### config.mk
export PLATFORM = ihp-sg13g2
export DESIGN_NAME = qpsk_frame_receiver
export DESIGN_NICKNAME = d
export VERILOG_FILES = /design/src/rtl/qpsk_frame_receiver.sv
export SDC_FILE = /design/constraint.sdc
export NUM_CORES = 1
export LEC_CHECK = 0
export BUFFER_PORTS_ARGS = -buffer_cell sg13g2_buf_2
export CORE_UTILIZATION = 58
export DETAILED_ROUTE_END_ITERATION = 8
export PLACE_DENSITY_LB_ADDON = 0.15
export SKIP_LAST_GASP = 1
export SYNTH_ARGS = -nofsm -noshare
export SYNTH_HDL_FRONTEND = slang
export SYNTH_SLANG_ARGS = --single-unit
### constraint.sdc
create_clock -name clk -period 1.5 [get_ports clk]
set_clock_uncertainty 0.05 [all_clocks]
set_input_delay 0.3 -clock clk [delete_from_list [all_inputs] [get_ports clk]]
set_output_delay 0.3 -clock clk [all_outputs]
set_load 0.02 [all_outputs]
### src/rtl/qpsk_frame_receiver.sv
// qpsk_frame_receiver
// Hunts the demodulated symbol stream for the sync word. Once it is found, the
// next FRAME_SYMS valid symbols are packed LSB-first into one frame. The frame
// is passed to a single-entry output stage with a valid/ready handshake.
// The hunt for the next frame starts again while a completed frame waits.
module qpsk_frame_receiver #(
  parameter int                               SYM_W      = 2,
  parameter int                               FRAME_SYMS = 14,
  parameter int                               SYNC_SYMS  = 4,
  parameter logic [SYM_W*SYNC_SYMS-1:0]       SYNC_WORD  = 8'hD8,
  localparam int                              DATA_W     = SYM_W * FRAME_SYMS
) (
  input  logic              clk,
  input  logic              rst,
  input  logic [SYM_W-1:0]  sym_i,
  input  logic              sym_valid_i,
  input  logic              resync_i,
  output logic [DATA_W-1:0] frame_o,
  output logic              frame_valid_o,
  input  logic              frame_ready_i,
  output logic              sync_lock_o,
  output logic              overflow_o,
  output logic [7:0]        frame_cnt_o
);

  localparam int                 SYNC_W    = SYM_W * SYNC_SYMS;
  localparam int                 FILL_W    = $clog2(SYNC_SYMS + 1);
  localparam int                 IDX_W     = $clog2(FRAME_SYMS);
  localparam logic [FILL_W-1:0]  FILL_FULL = FILL_W'(SYNC_SYMS);
  localparam logic [IDX_W-1:0]   IDX_LAST  = IDX_W'(FRAME_SYMS - 1);

  typedef enum logic {
    HUNT    = 1'b0,
    COLLECT = 1'b1
  } state_t;

  state_t              state_q;
  logic [SYNC_W-1:0]   sync_sr_q;
  logic [SYNC_W-1:0]   sync_sr_d;
  logic [FILL_W-1:0]   fill_q;
  logic [FILL_W-1:0]   fill_d;
  logic [IDX_W-1:0]    idx_q;
  logic [DATA_W-1:0]   asm_q;
  logic [DATA_W-1:0]   asm_d;
  logic [DATA_W-1:0]   frame_q;
  logic                frame_valid_q;
  logic                sync_lock_q;
  logic                overflow_q;
  logic [7:0]          frame_cnt_q;
  logic                sync_match;
  logic                xfer;
  logic                frame_done;

  // Next sync window, saturating fill count, assembly buffer with the incoming
  // symbol merged in, and the handshake/completion strobes.
  always_comb begin
    sync_sr_d  = {sync_sr_q[SYNC_W-SYM_W-1:0], sym_i};
    fill_d     = (fill_q == FILL_FULL) ? fill_q : fill_q + 1'b1;
    // Fill must cover this symbol too, so a partly flushed window never matches.
    sync_match = (sync_sr_d == SYNC_WORD) && (fill_d == FILL_FULL);
    asm_d      = asm_q;
    asm_d[idx_q*SYM_W +: SYM_W] = sym_i;
    xfer       = frame_valid_q && frame_ready_i;
    // A resync on the completing edge discards the frame.
    frame_done = (state_q == COLLECT) && sym_valid_i && !resync_i &&
                 (idx_q == IDX_LAST);
  end

  // Framing FSM and output stage. The output stage has its own register, so a
  // completed frame can wait while the next frame is hunted for and collected.
  always_ff @(posedge clk or negedge rst) begin
    if (!rst) begin
      state_q       <= HUNT;
      sync_sr_q     <= '0;
      fill_q        <= '0;
      idx_q         <= '0;
      asm_q         <= '0;
      frame_q       <= '0;
      frame_valid_q <= 1'b0;
      sync_lock_q   <= 1'b0;
      overflow_q    <= 1'b0;
      frame_cnt_q   <= '0;
    end else begin
      if (xfer) begin
        frame_cnt_q   <= frame_cnt_q + 8'd1;
        frame_valid_q <= 1'b0;
      end
      // A completion is accepted when the stage is empty or drains on this
      // edge. Otherwise the new frame is dropped and the old frame is kept.
      if (frame_done) begin
        if (!frame_valid_q || xfer) begin
          frame_q       <= asm_d;
          frame_valid_q <= 1'b1;
        end else begin
          overflow_q    <= 1'b1;
        end
      end
      if (resync_i) begin
        state_q     <= HUNT;
        sync_lock_q <= 1'b0;
        idx_q       <= '0;
        fill_q      <= '0;
        sync_sr_q   <= '0;
      end else if (sym_valid_i) begin
        case (state_q)
          HUNT: begin
            sync_sr_q <= sync_sr_d;
            fill_q    <= fill_d;
            if (sync_match) begin
              state_q     <= COLLECT;
              sync_lock_q <= 1'b1;
              idx_q       <= '0;
            end
          end
          COLLECT: begin
            asm_q <= asm_d;
            if (idx_q == IDX_LAST) begin
              state_q     <= HUNT;
              sync_lock_q <= 1'b0;
              idx_q       <= '0;
              fill_q      <= '0;
              sync_sr_q   <= '0;
            end else begin
              idx_q <= idx_q + 1'b1;
            end
          end
          default: state_q <= HUNT;
        endcase
      end
    end
  end

  assign frame_o       = frame_q;
  assign frame_valid_o = frame_valid_q;
  assign sync_lock_o   = sync_lock_q;
  assign overflow_o    = overflow_q;
  assign frame_cnt_o   = frame_cnt_q;

endmodule

# Word level (Yosys, flattened, before mapping)
# Index checks and enable logic that the tools add are counted.
[word_totals]
wordCells = 68
in_bits = 7
reg_bits = 81
out_inout_bits = 39
[op_classes]
add_sub_neg = 4
n_eq_ne = 6
shift = 2
bitwise_logic = 3
mux = 28
n_reduce_logical = 15
[ops]
columns = ["cell", "count"]
rows = [
  ["$neg A5 Y34", 1],
  ["$shift A2 B34 Y28 const A", 1],
  ["$shiftx A2 B34 Y28", 1],
  ["$bwmux W28", 1],
  ["$mux W6", 3],
  ["$mux W4", 4],
  ["$mux W3", 4],
  ["$pmux W6 S2", 1],
  ["$mux W1", 11],
  ["$add A8 B1 Y8 const B", 1],
  ["$eq A8 B8 Y1 const B", 1],
  ["$pmux W4 S2", 1],
  ["$reduce_and A2 Y1", 4],
  ["$eq A3 B3 Y1 const B", 2],
  ["$pmux W3 S2", 1],
  ["$reduce_and A3 Y1", 2],
  ["$logic_and A1 B1 Y1", 5],
  ["$add A4 B1 Y4 const B", 1],
  ["$eq A4 B4 Y1 const B", 1],
  ["$pmux W1 S2", 2],
  ["$add A3 B1 Y3 const B", 1],
  ["$ne A3 B2 Y1 const B", 1],
  ["$ne A3 B3 Y1 const B", 1],
  ["$not A1 Y1", 3],
  ["other kinds (3)", 4],
]

# Longest topological paths before layout
# Gate-level depths: netlist of run 1.
[logic_depth]
word_depth = 8
depth_mapped = 8
depth_no_buf = 4

# Worst setup path after synthesis of run 1
# No wires, ideal clock.
[synth_timing]
path_type = "input -> register"
from = "input resync_i"
to = "register frame_q[10] (netlist: frame_o[10])"
n_path_buf = 4
required_time_ns = 1.328
t_arrival_ns = 1.099
setup_time_ns = 0.122
setup_slack_ns = 0.229
cell_stages = 8
path_cell_list = "buf_8 nand3b_1 buf_4 nand3b_1 nor2_2 buf_8 buf_16 mux2_1"
[synth_via]
elab_chain_len = 4
[synth_rtl]
columns = ["element", "line", "text"]
rows = [
  ["from (decl)", "17", "input logic resync_i,"],
  ["$logic_not A1 Y1", "65", "frame_done = (state_q == COLLECT) && sym_valid_i && !resync_i &&"],
  ["$logic_and A1 B1 Y1 (2 in a row)", "65", ""],
  ["$reduce_and A2 Y1 (no line)", "--", ""],
  ["to (signal assigned)", "92", "frame_q <= asm_d;"],
  ["to (decl)", "45", "logic [DATA_W-1:0] frame_q;"],
]
# Every way passes these cells.
# A chain may end at the register's enable or synchronous reset.

# Worst setup path after layout of run 1
[layout_timing]
from = "register idx_q[3]"
to = "register frame_q[21] (netlist: frame_o[21])"
[layout_via]
elab_chain_len = 3
word_cells_on_any_way = 7
cone_classes = "1 x add/sub; 1 x eq/ne; 2 x shift; 1 x mux; 2 x reduce/logical"
[layout_rtl]
columns = ["element", "line", "text"]
rows = [
  ["from (decl)", "42", "logic [IDX_W-1:0] idx_q;"],
  ["from (signal assigned)", "124", "idx_q <= idx_q + 1'b1;"],
  ["$neg A5 Y34 / $eq A4 B4 Y1 (equally long branches)", "62, 66", ""],
  ["$shiftx A2 B34 Y28, or another cell as far along", "62", "asm_d[idx_q*SYM_W +: SYM_W] = sym_i;"],
  ["$bwmux W28 / $reduce_and A2 Y1 (equally long branches)", "--", ""],
]
# Parallel ways exist; a longest one is shown, timed or not.

==> results of run 1 <==
## routing by layer
layer / up-vias / global-route usage [%] / part of all wire (%) / wire, um
Metal2: 1182 / 19.0 / 55 / 6030
Metal3: 40 / 11.8 / 43 / 4750
Metal5: - / 0 / 0.22 / 24
Metal4: 2 / 0 / 1.1 / 118
Metal1: 1350 / - / - / -
## sequential cells by signal, summed over array words and instances (netlist names)
| register | cells |
|---|---|
| state_q | 1 |
| sync_lock_o | 1 |
| sync_sr_q | 6 |
| asm_q | 26 |
| frame_o | 28 |
| overflow_o | 1 |
| idx_q | 4 |
| frame_valid_o | 1 |
| fill_q | 3 |
| frame_cnt_o | 8 |
## power by group through the flow
stage          registers (mW)  clock network [mW]  logic (mW)
2_1_floorplan            2.94                   0      0.0961
3_3_place_gp             2.94                   0       0.153
3_5_place_dp             2.94                   0       0.158
4_1_cts                  2.91                1.35       0.158
5_1_grt                  2.92                1.44       0.175
6_report                 2.91                1.33       0.157
## logic make-up (layout without fill, tap and decap cells)
kind of cell / count (synthesis) / after routing
AND/OR/NAND/NOR: 84 / 84
multiplexers: 82 / 82
flip-flops: 79 / 79
buffers and inverters: 37 / 120
AO/OA/AOI/OAI: 31 / 31
XOR/XNOR: 8 / 8
## synth_stat cells
master | count | area share (%)
mux2_1 | 82 | 21
dfrbpq_1 | 79 | 56
inv_1 | 17 | 1.3
nand2_1 | 16 | 1.7
nor2_1 | 16 | 1.7
o21ai_1 | 15 | 2.0
nor2b_1 | 12 | 1.6
buf_1 | 10 | 1.0
nand4_1 | 10 | 1.6
a21oi_1 | 9 | 1.2
xnor2_1 | 7 | 1.5
buf_8 | 6 | 2.0
nor3_1 | 6 | 0.78
nand2b_1 | 4 | 0.52
nand3_1 | 4 | 0.52
a221oi_1 | 3 | 0.63
and2_1 | 3 | 0.39
and3_1 | 3 | 0.55
or2_1 | 3 | 0.39
a21o_1 | 2 | 0.36
a22oi_1 | 2 | 0.31
buf_16 | 2 | 1.3
nand3b_1 | 2 | 0.36
buf_2 | 1 | 0.13
buf_4 | 1 | 0.21
nor2_2 | 1 | 0.16
nor2b_2 | 1 | 0.18
nor4_1 | 1 | 0.16
or3_1 | 1 | 0.18
or4_1 | 1 | 0.21
xor2_1 | 1 | 0.21
## area by class of cell
cell class | count | area share [%]
Sequential cell | 79 | 49.8
Multi-Input combinational cell | 205 | 34.3
Timing Repair Buffer | 85 | 9.61
Clock buffer | 17 | 5.04
Inverter | 17 | 1.19
Clock inverter | 1 | 0.0700
## tightest hold or removal path, cell delays in order
cell and delay (ns):
buf_2 0.07, nand2_1 0.05, xnor2_1 0.05
## worst paths after layout
kind | end | slack, ns | cells past startpoint
min in group asynchronous | sync_sr_q[2]$_DFFE_PN0P_ | 0.19 | 1
min | frame_cnt_o[0]$_DFFE_PN0P_ | 0.13 | 3
max in group asynchronous | asm_q[19]$_DFFE_PN0P_ | 0.82 | 3
min reg2reg | overflow_o$_DFFE_PN0P_ | 0.24 | 1
max | frame_o[21]$_DFFE_PN0P_ | 0.25 | 6
max reg2reg | frame_o[21]$_DFFE_PN0P_ | 0.25 | 6
==> impl_results.md, run 1 <==
* Initial core utilization at between 60% and 70%
* Switching power share of the total at 14.6%
* # hold bufs at CTS at 0
* CTS resizes at 0
* Tapcells at 0
* Number of antenna violations at the first check in global routing at 0
* Chip Width at between 100 and 150 um
* CP cell instances: and2_1, nand3b_1, nor2_2, buf_2, buf_1, mux2_1
* Slowest cell on crit path: dfrbpq_1
* Syn_nets at 328
* Rel. slew slack at a little over 80%
* Sink Count at slightly below 80
* Pre-CTS WS at between 0.1 and 0.15 ns
* Final Setup Violations at 0
* Int Pwr at around 3.8 mW
* Clk pwr share at between 30% and 40%
* Core ar. at roughly 0.012 mm2
* Area grow syn2layout at 11.7%
* Largest family of logic cells by synthesized area: multiplexers
* Max-cap violations at 0
* # port buffers at between 40 and 50
* Post-Syn Area at around 0.007 mm2
* Avg Cell Area, Syn at around 22 um2
* Most common cell after layout, fill and taps aside: mux2_1
* Crit path buf inv count at 2
* Vias in the first global route at about 2,700
* # diodes at 0
* RePlAce Congestion at 0.475
* Crit. Startpoint: idx_q[3]$_DFFE_PN0P_
* HPWL Detailed at between 8 and 9 mm
* Final Instance Area at between 0.007 and 0.008 mm2
* WL final at between 10 and 15 mm
* CP startpoint kind: flip-flop
* Simple-Gate Fraction of Synth Area at a little over a tenth
* Grt total ovfl at 0
* DR vias/cell at 6.37
* RSZ-0062 raised after global routing: false
* Total Power at around 4.4 mW
* Violated checks: fanout limit
* Period utilisation layout at roughly 83%
* Die Y at around 140 um
* Mux share of post-synthesis cell area at roughly a fifth
* Clock root buffer: buf_4
* Clock transition at path regs at 0.03 ns
* FF/Latch Area at 0.00387 mm2
* HP Class: in -> reg
* TritonRoute pass-1 iters at 4
* Hold path start: frame_ready_i
* Global-route total usage across every layer at 7.46%
* Finished Layout Cells at 404
* Final setup TNS at 0 ns
* Layout Nets at approximately 400
* CTS Buf Count at 17
* Area of the multi-input gates at roughly 0.0027 mm2
* Placed cells at around 390
* Max-fanout violation count at 1
* Pin count of the biggest net entering global routing at 17
* Fill cells at between 500 and 600
* Sequential share of power at approximately two thirds
* CTS tree: built
* Ys Warns at 1
* Kind of cell adding the most delay to the critical path: simple AND/OR/NAND/NOR gates
* #FFs+latches synth at roughly 80
* Crit Path Class: reg -> reg
* First-pass GRT wire length at 17.8 mm
* P_sw at roughly 0.64 mW
* Critical register-to-register path startpoint: idx_q[3]$_DFFE_PN0P_
* DR iter-0 viols at roughly 140
* Cell variety after synth at 31
* Routed via count at ~2,600
* Fin. Hold Viols at 0
* Area post-placement at about 0.0074 mm2
* Max Freq at 0.800 GHz
* Fin util at roughly two thirds
* Crit path capture type: flip-flop
* WHS at around 0.13 ns
* WP data arrival at 1.42 ns
* Static leakage at 286 nW
* H-tree depth at 4
* Crit Path Max Fanout at 8
* Post-CTS Setup Bufs at 0
* Actual slew at the worst max-slew pin at around 0.42 ns
* Clk Latency, worst-skew pair at 0.33 ns
* # rows at 28
* Comb pwr share at between 3 and 4%
* Final worst slack at 0.250 ns
* DRC viols at 0
* Xor/xnor share of the synthesized area at under 10%
* PD cells at approximately 570 mW/mm2
* Min Tclk post-route at about 1.3 ns
* Post-Synthesis Cells at 321
* CP max stage delay at 0.20 ns
* WL/cell at roughly 27 um
* Antenna Nets Post-Route at 0
* Outcome: finished, violations left
* CTS Buffer Depth at 2
* Critical Path RT at between 1.5 and 2 ns
* Final Max Slew Viols at 0
* Fraction of layout cells with a size suffix above 1 at 17.8%
* Compound-cell area share of the yosys netlist at around 4.4%
* I/O pin total at 46
* Most frequent cells in the layout: 82 x mux2_1, 79 x dfrbpq_1, 50 x buf_2
* Die area at approximately 0.021 mm2
* Peak supply drop at 3.95 mV
* Post-synthesis sequential area ratio at 55.6%
Note: power is estimated with default switching activity, not from simulation.
==> inputs of run 2 (changes only) <==
clock period = 1.2 ns   (was 1.5 ns; I/O delays follow)
==> impl_results.md, run 2 (synthesized netlist as in run 1, its figures left out) <==
* Outcome: finished, violations left
* Violated checks: fanout limit
* Hold depth at 3
* P_sw at between 0.7 and 0.8 mW
* Critical Path RT at approximately 1.4 ns
* Clk pwr share at 30.1%
* Initial core utilization at between 60% and 70%
* Most common cell after layout, fill and taps aside: mux2_1
* Rel. slew slack at between 90 and 100%
* Int Pwr at about 4.7 mW
* Crit path capture type: flip-flop
* Crit Path Max Fanout at 7
* Sink Count at just under 80
* HP Class: in -> reg
* RePlAce Congestion at ~0.47
* Antenna Nets Post-Route at 0
* WL final at between 10 and 15 mm
* H-tree depth at 4
* Vias in the first global route at around 2,800
* Crit Path Class: reg -> reg
* Comb pwr share at under 10%
* CTS Buffer Depth at 2
* Grt total ovfl at 0
* CP startpoint kind: flip-flop
* Max-fanout violation count at 1
* WP data arrival at between 1 and 1.5 ns
* Clock root buffer: buf_4
* Final Setup Violations at 0
* # port buffers at 45
* WL/cell at ~24 um
* Die Y at roughly 140 um
* Global-route total usage across every layer at between 7 and 8%
* Max Freq at roughly 0.9 GHz
* First-pass GRT wire length at 17.3 mm
* Routed via count at about 2,600
* Most frequent cells in the layout: 82 x mux2_1, 78 x dfrbpq_1, 60 x buf_2
* Post-CTS Setup Bufs at 0
* Core ar. at around 0.012 mm2
* Period utilisation layout at between 90% and 100%
* Fraction of layout cells with a size suffix above 1 at roughly 21%
* DR vias/cell at between 5 and 6
* Final setup TNS at 0 ns
* DRC viols at 0
* Static leakage at roughly 270 nW
* Chip Width at between 100 and 150 um
* CTS Buf Count at 17
* PD cells at 682 mW/mm2
* DR iter-0 viols at between 150 and 200
* Sequential share of power at approximately 66%
* Max-cap violations at 0
* Min Tclk post-route at around 1.1 ns
* Actual slew at the worst max-slew pin at about 0.22 ns
* CTS tree: built
* HPWL Detailed at roughly 8 mm
* CTS resizes at 0
* Placed cells at approximately 420
* Pin count of the biggest net entering global routing at 17
* Clk Latency, worst-skew pair at 0.33 ns
* Fin util at between 70% and 80%
* Fin. Hold Viols at 0
* Worst reg2reg path depth at 5
* Layout Nets at 441
* Die area at roughly 0.021 mm2
* Finished Layout Cells at between 400 and 500
* # hold bufs at CTS at 0
* Tapcells at 0
* # rows at 28
* I/O pin total at 46
* Clock transition at path regs at about 0.03 ns
* Max FFs per register at 28
* Final Max Slew Viols at 0
* # diodes at 0
* RSZ-0062 raised after global routing: true
* TritonRoute pass-1 iters at 4
* Switching power share of the total at around 14%
* Number of antenna violations at the first check in global routing at 0
* Peak supply drop at 12.7 mV
* Area grow syn2layout at 16.0%
## run 2: worst paths after layout
check | from | slack [ns] | to
max | idx_q[1]$_DFFE_PN0P_ | 0.07 | frame_o[0]$_DFFE_PN0P_
min | frame_ready_i | 0.08 | frame_cnt_o[0]$_DFFE_PN0P_
max reg2reg | idx_q[1]$_DFFE_PN0P_ | 0.07 | frame_o[0]$_DFFE_PN0P_
min reg2reg | frame_cnt_o[7]$_DFFE_PN0P_ | 0.23 | frame_cnt_o[7]$_DFFE_PN0P_
max in group asynchronous | rst | 0.62 | frame_o[9]$_DFFE_PN0P_
min in group asynchronous | rst | 0.19 | sync_lock_o$_DFFE_PN0P_
## run 2: stage by stage
stage / hold WS (ns) / instance area, um2 / setup slack, ns / power (mW)
after floorplan: 0.228 / 6980 / 0.00346 / 3.80
after detailed placement: 0.224 / 7650 / -0.0940 / 3.88
after CTS: 0.0616 / 8050 / 0.0277 / 5.54
final: 0.0755 / 8070 / 0.0727 / 5.51
after global routing: 0.0573 / 8070 / -0.0110 / 5.67
after global placement: 0.222 / 7650 / -0.0698 / 3.88
## run 2: critical path: stages, from the launching register on
cell and delay [ns]:
dfrbpq_1 0.24, buf_1 0.11, or3_1 0.19, nor2_1 0.12, mux2_1 0.19, mux2_1 0.11
## run 2: power groups by stage
stage | registers (mW) | logic, mW | clock network [mW]
finish | 3.64 | 0.205 | 1.66
global route | 3.64 | 0.229 | 1.80
CTS | 3.64 | 0.206 | 1.70
detailed placement | 3.68 | 0.204 | 0
global placement | 3.68 | 0.201 | 0
floorplan | 3.67 | 0.123 | 0
## run 2: cell type report
class	count	area (um2)
sequential	79	3870
fill	524	3460
multi-input combinational	205	2690
timing repair buffer	114	1030
clock buffer	17	392
inverter	17	92.5
clock inverter	1	5.44
## run 2: layer usage
metal   share of wire (%)  global-route usage [%]  vias up  wire (um)
Metal5                  0                       0        -          0
Metal1                  -                       -     1404          -
Metal2                 55                    18.3     1126       5820
Metal4                1.5                       0        0        161
Metal3                 43                    11.3       35       4500
==> inputs of run 3 (changes only) <==
CORE_ASPECT_RATIO = 1.2   (was unset)
SLEW_MARGIN = 20   (was unset)
==> impl_results.md, run 3 (synthesized netlist as in run 1, its figures left out) <==
* Core ar. at approximately 0.012 mm2
* Clock transition at path regs at ~0.030 ns
* Peak supply drop at around 4.8 mV
* Final Setup Violations at 0
* Fill cells at slightly above 500
* HPWL Detailed at 8.44 mm
* Initial core utilization at around 60%
* Worst r2r dst: asm_q[20]$_DFFE_PN0P_
* # port buffers at 45
* Crit Path Max Fanout at 8
* # diodes at 0
* Worst reg2reg path depth at 5
* Number of antenna violations at the first check in global routing at 0
* RSZ-0062 raised after global routing: true
* WL/cell at roughly 25 um
* Placed cells at around 400
* Max Freq at 0.865 GHz
* Global-route total usage across every layer at under 10%
* RePlAce Congestion at around 0.45
* Area grow syn2layout at 16.4%
* Outcome: finished, violations left
* Max-cap violations at 0
* Worst R2R Setup Slack at between 0.04 and 0.05 ns
* Final worst slack at 0.0439 ns
* Kind of cell adding the most delay to the critical path: buffers and inverters
* Hold path start: frame_ready_i
* Clock root buffer: buf_4
* Die Y at between 150 and 200 um
* CTS Buf Count at 17
* Pin count of the biggest net entering global routing at 17
* Finished Layout Cells at between 400 and 500
* Rel. slew slack at 91.1%
* DR iter-0 viols at around 140
* Final Instance Area at slightly above 0.008 mm2
* H-tree depth at 4
* TritonRoute pass-1 iters at 4
* Chip Width at 135 um
* Antenna Nets Post-Route at 0
* Sequential share of power at roughly two thirds
* # hold bufs at CTS at 0
* Hold Path Sink: frame_cnt_o[2]$_DFFE_PN0P_
* Max FFs per register at 28
* P_sw at approximately 0.79 mW
* Fin. Hold Viols at 0
* Period utilisation layout at 96.3%
* Tapcells at 0
* Vias in the first global route at 2,729
* Area post-placement at ~0.0076 mm2
* Int Pwr at 4.71 mW
* Grt total ovfl at 0
* Static leakage at around 280 nW
* Clk pwr share at 30.0%
* Max-fanout violation count at 1
* Crit path buf inv count at 2
* I/O pin total at 46
* Switching power share of the total at 14.3%
* Final Max Slew Viols at 0
* First-pass GRT wire length at 17.4 mm
* # rows at 31
* Sink Count at 79
* Total Power at approximately 5.5 mW
* WL final at about 11 mm
* Actual slew at the worst max-slew pin at about 0.22 ns
* Layout Nets at between 400 and 500
* CP startpoint kind: flip-flop
* Hold depth at 3
* PD cells at between 600 and 700 mW/mm2
* Most common cell after layout, fill and taps aside: mux2_1
* DRC viols at 0
* CP max stage delay at about 0.19 ns
* DR vias/cell at around 5.9
* Crit path capture type: flip-flop
* Die area at around 0.021 mm2
* WP data arrival at ~1.3 ns
* Min Tclk post-route at around 1.2 ns
* Clk Latency, worst-skew pair at between 0.3 and 0.4 ns
* Routed via count at approximately 2,600
* Violated checks: fanout limit
* CP cell instances: nand3b_1, buf_1, buf_2, nor2_1, mux2_1
* CTS tree: built
* HP Class: in -> reg
* Critical Path RT at approximately 1.4 ns
* Crit Path Class: reg -> reg
* CTS Buffer Depth at 2
* Pre-CTS WS at -0.114 ns
* WHS at ~0.1 ns
* Critical register-to-register path startpoint: state_q$_DFFE_PN0P_
* Most frequent cells in the layout: 82 x mux2_1, 74 x dfrbpq_1, 60 x buf_2
* Comb pwr share at 3.7%
* Slowest cell on crit path: dfrbpq_2
* Fraction of layout cells with a size suffix above 1 at about 20%
==> run 3: worst reg2reg max path: stages (launching register included) <==
cell	delay [ns]
dfrbpq_2	0.19
nand3b_1	0.13
buf_1	0.18
buf_2	0.16
nor2_1	0.13
mux2_1	0.19
==> run 3: cell type report <==
type | count | area [um2] | share of cell area (%)
Clock buffer | 17 | 392 | 4.84
Clock inverter | 1 | 5.44 | 0.0672
Inverter | 17 | 94.3 | 1.16
Multi-Input combinational cell | 205 | 2670 | 33.0
Sequential cell | 79 | 3880 | 47.9
Timing Repair Buffer | 121 | 1060 | 13.1
==> run 3: power groups by stage <==
| stage | sequential (mW) | clock (mW) | combinational [mW] |
|---|---|---|---|
| finish | 3.65 | 1.65 | 0.204 |
| global route | 3.65 | 1.78 | 0.226 |
| CTS | 3.64 | 1.68 | 0.202 |
| floorplan | 3.67 | 0 | 0.123 |
| global placement | 3.68 | 0 | 0.196 |
| detailed placement | 3.68 | 0 | 0.200 |
==> run 3: worst max-delay path by stage <==
stage	from	end	slack [ns]	depth (start not counted)
finish	state_q$_DFFE_PN0P_	asm_q[20]$_DFFE_PN0P_	0.04	5
CTS	idx_q[3]$_DFFE_PN0P_	frame_o[11]$_DFFE_PN0P_	0.02	6
global placement	resync_i	asm_q[21]$_DFFE_PN0P_	-0.07	6
detailed placement	resync_i	asm_q[20]$_DFFE_PN0P_	-0.11	6
global route	state_q$_DFFE_PN0P_	asm_q[3]$_DFFE_PN0P_	-0.03	5
floorplan	resync_i	frame_o[10]$_DFFE_PN0P_	0.003	8
==> run 3: routing by layer <==
layer	wire length, um	track usage [%]
Metal5	0	0
Metal4	341	0.0882
Metal3	4320	10.8
Metal2	6270	20.0
==> run 3: through the flow <==
stage,TNS [ns],util (%)
after floorplan,0,-
after global placement,-2.11,65.4
after detailed placement,-2.88,65.4
after CTS,0,69.1
after global routing,-0.146,69.6
final,0,69.6
==> run 3: repair_timing <==
action | in CTS | in global routing
gates cloned | 0 | 0
setup endpoints to repair | 24 | 37
setup buffers | 5 | 6
endpoints found under the hold margin | 0 | 0
resized for setup | 2 | 8
pin swaps | 1 | 5
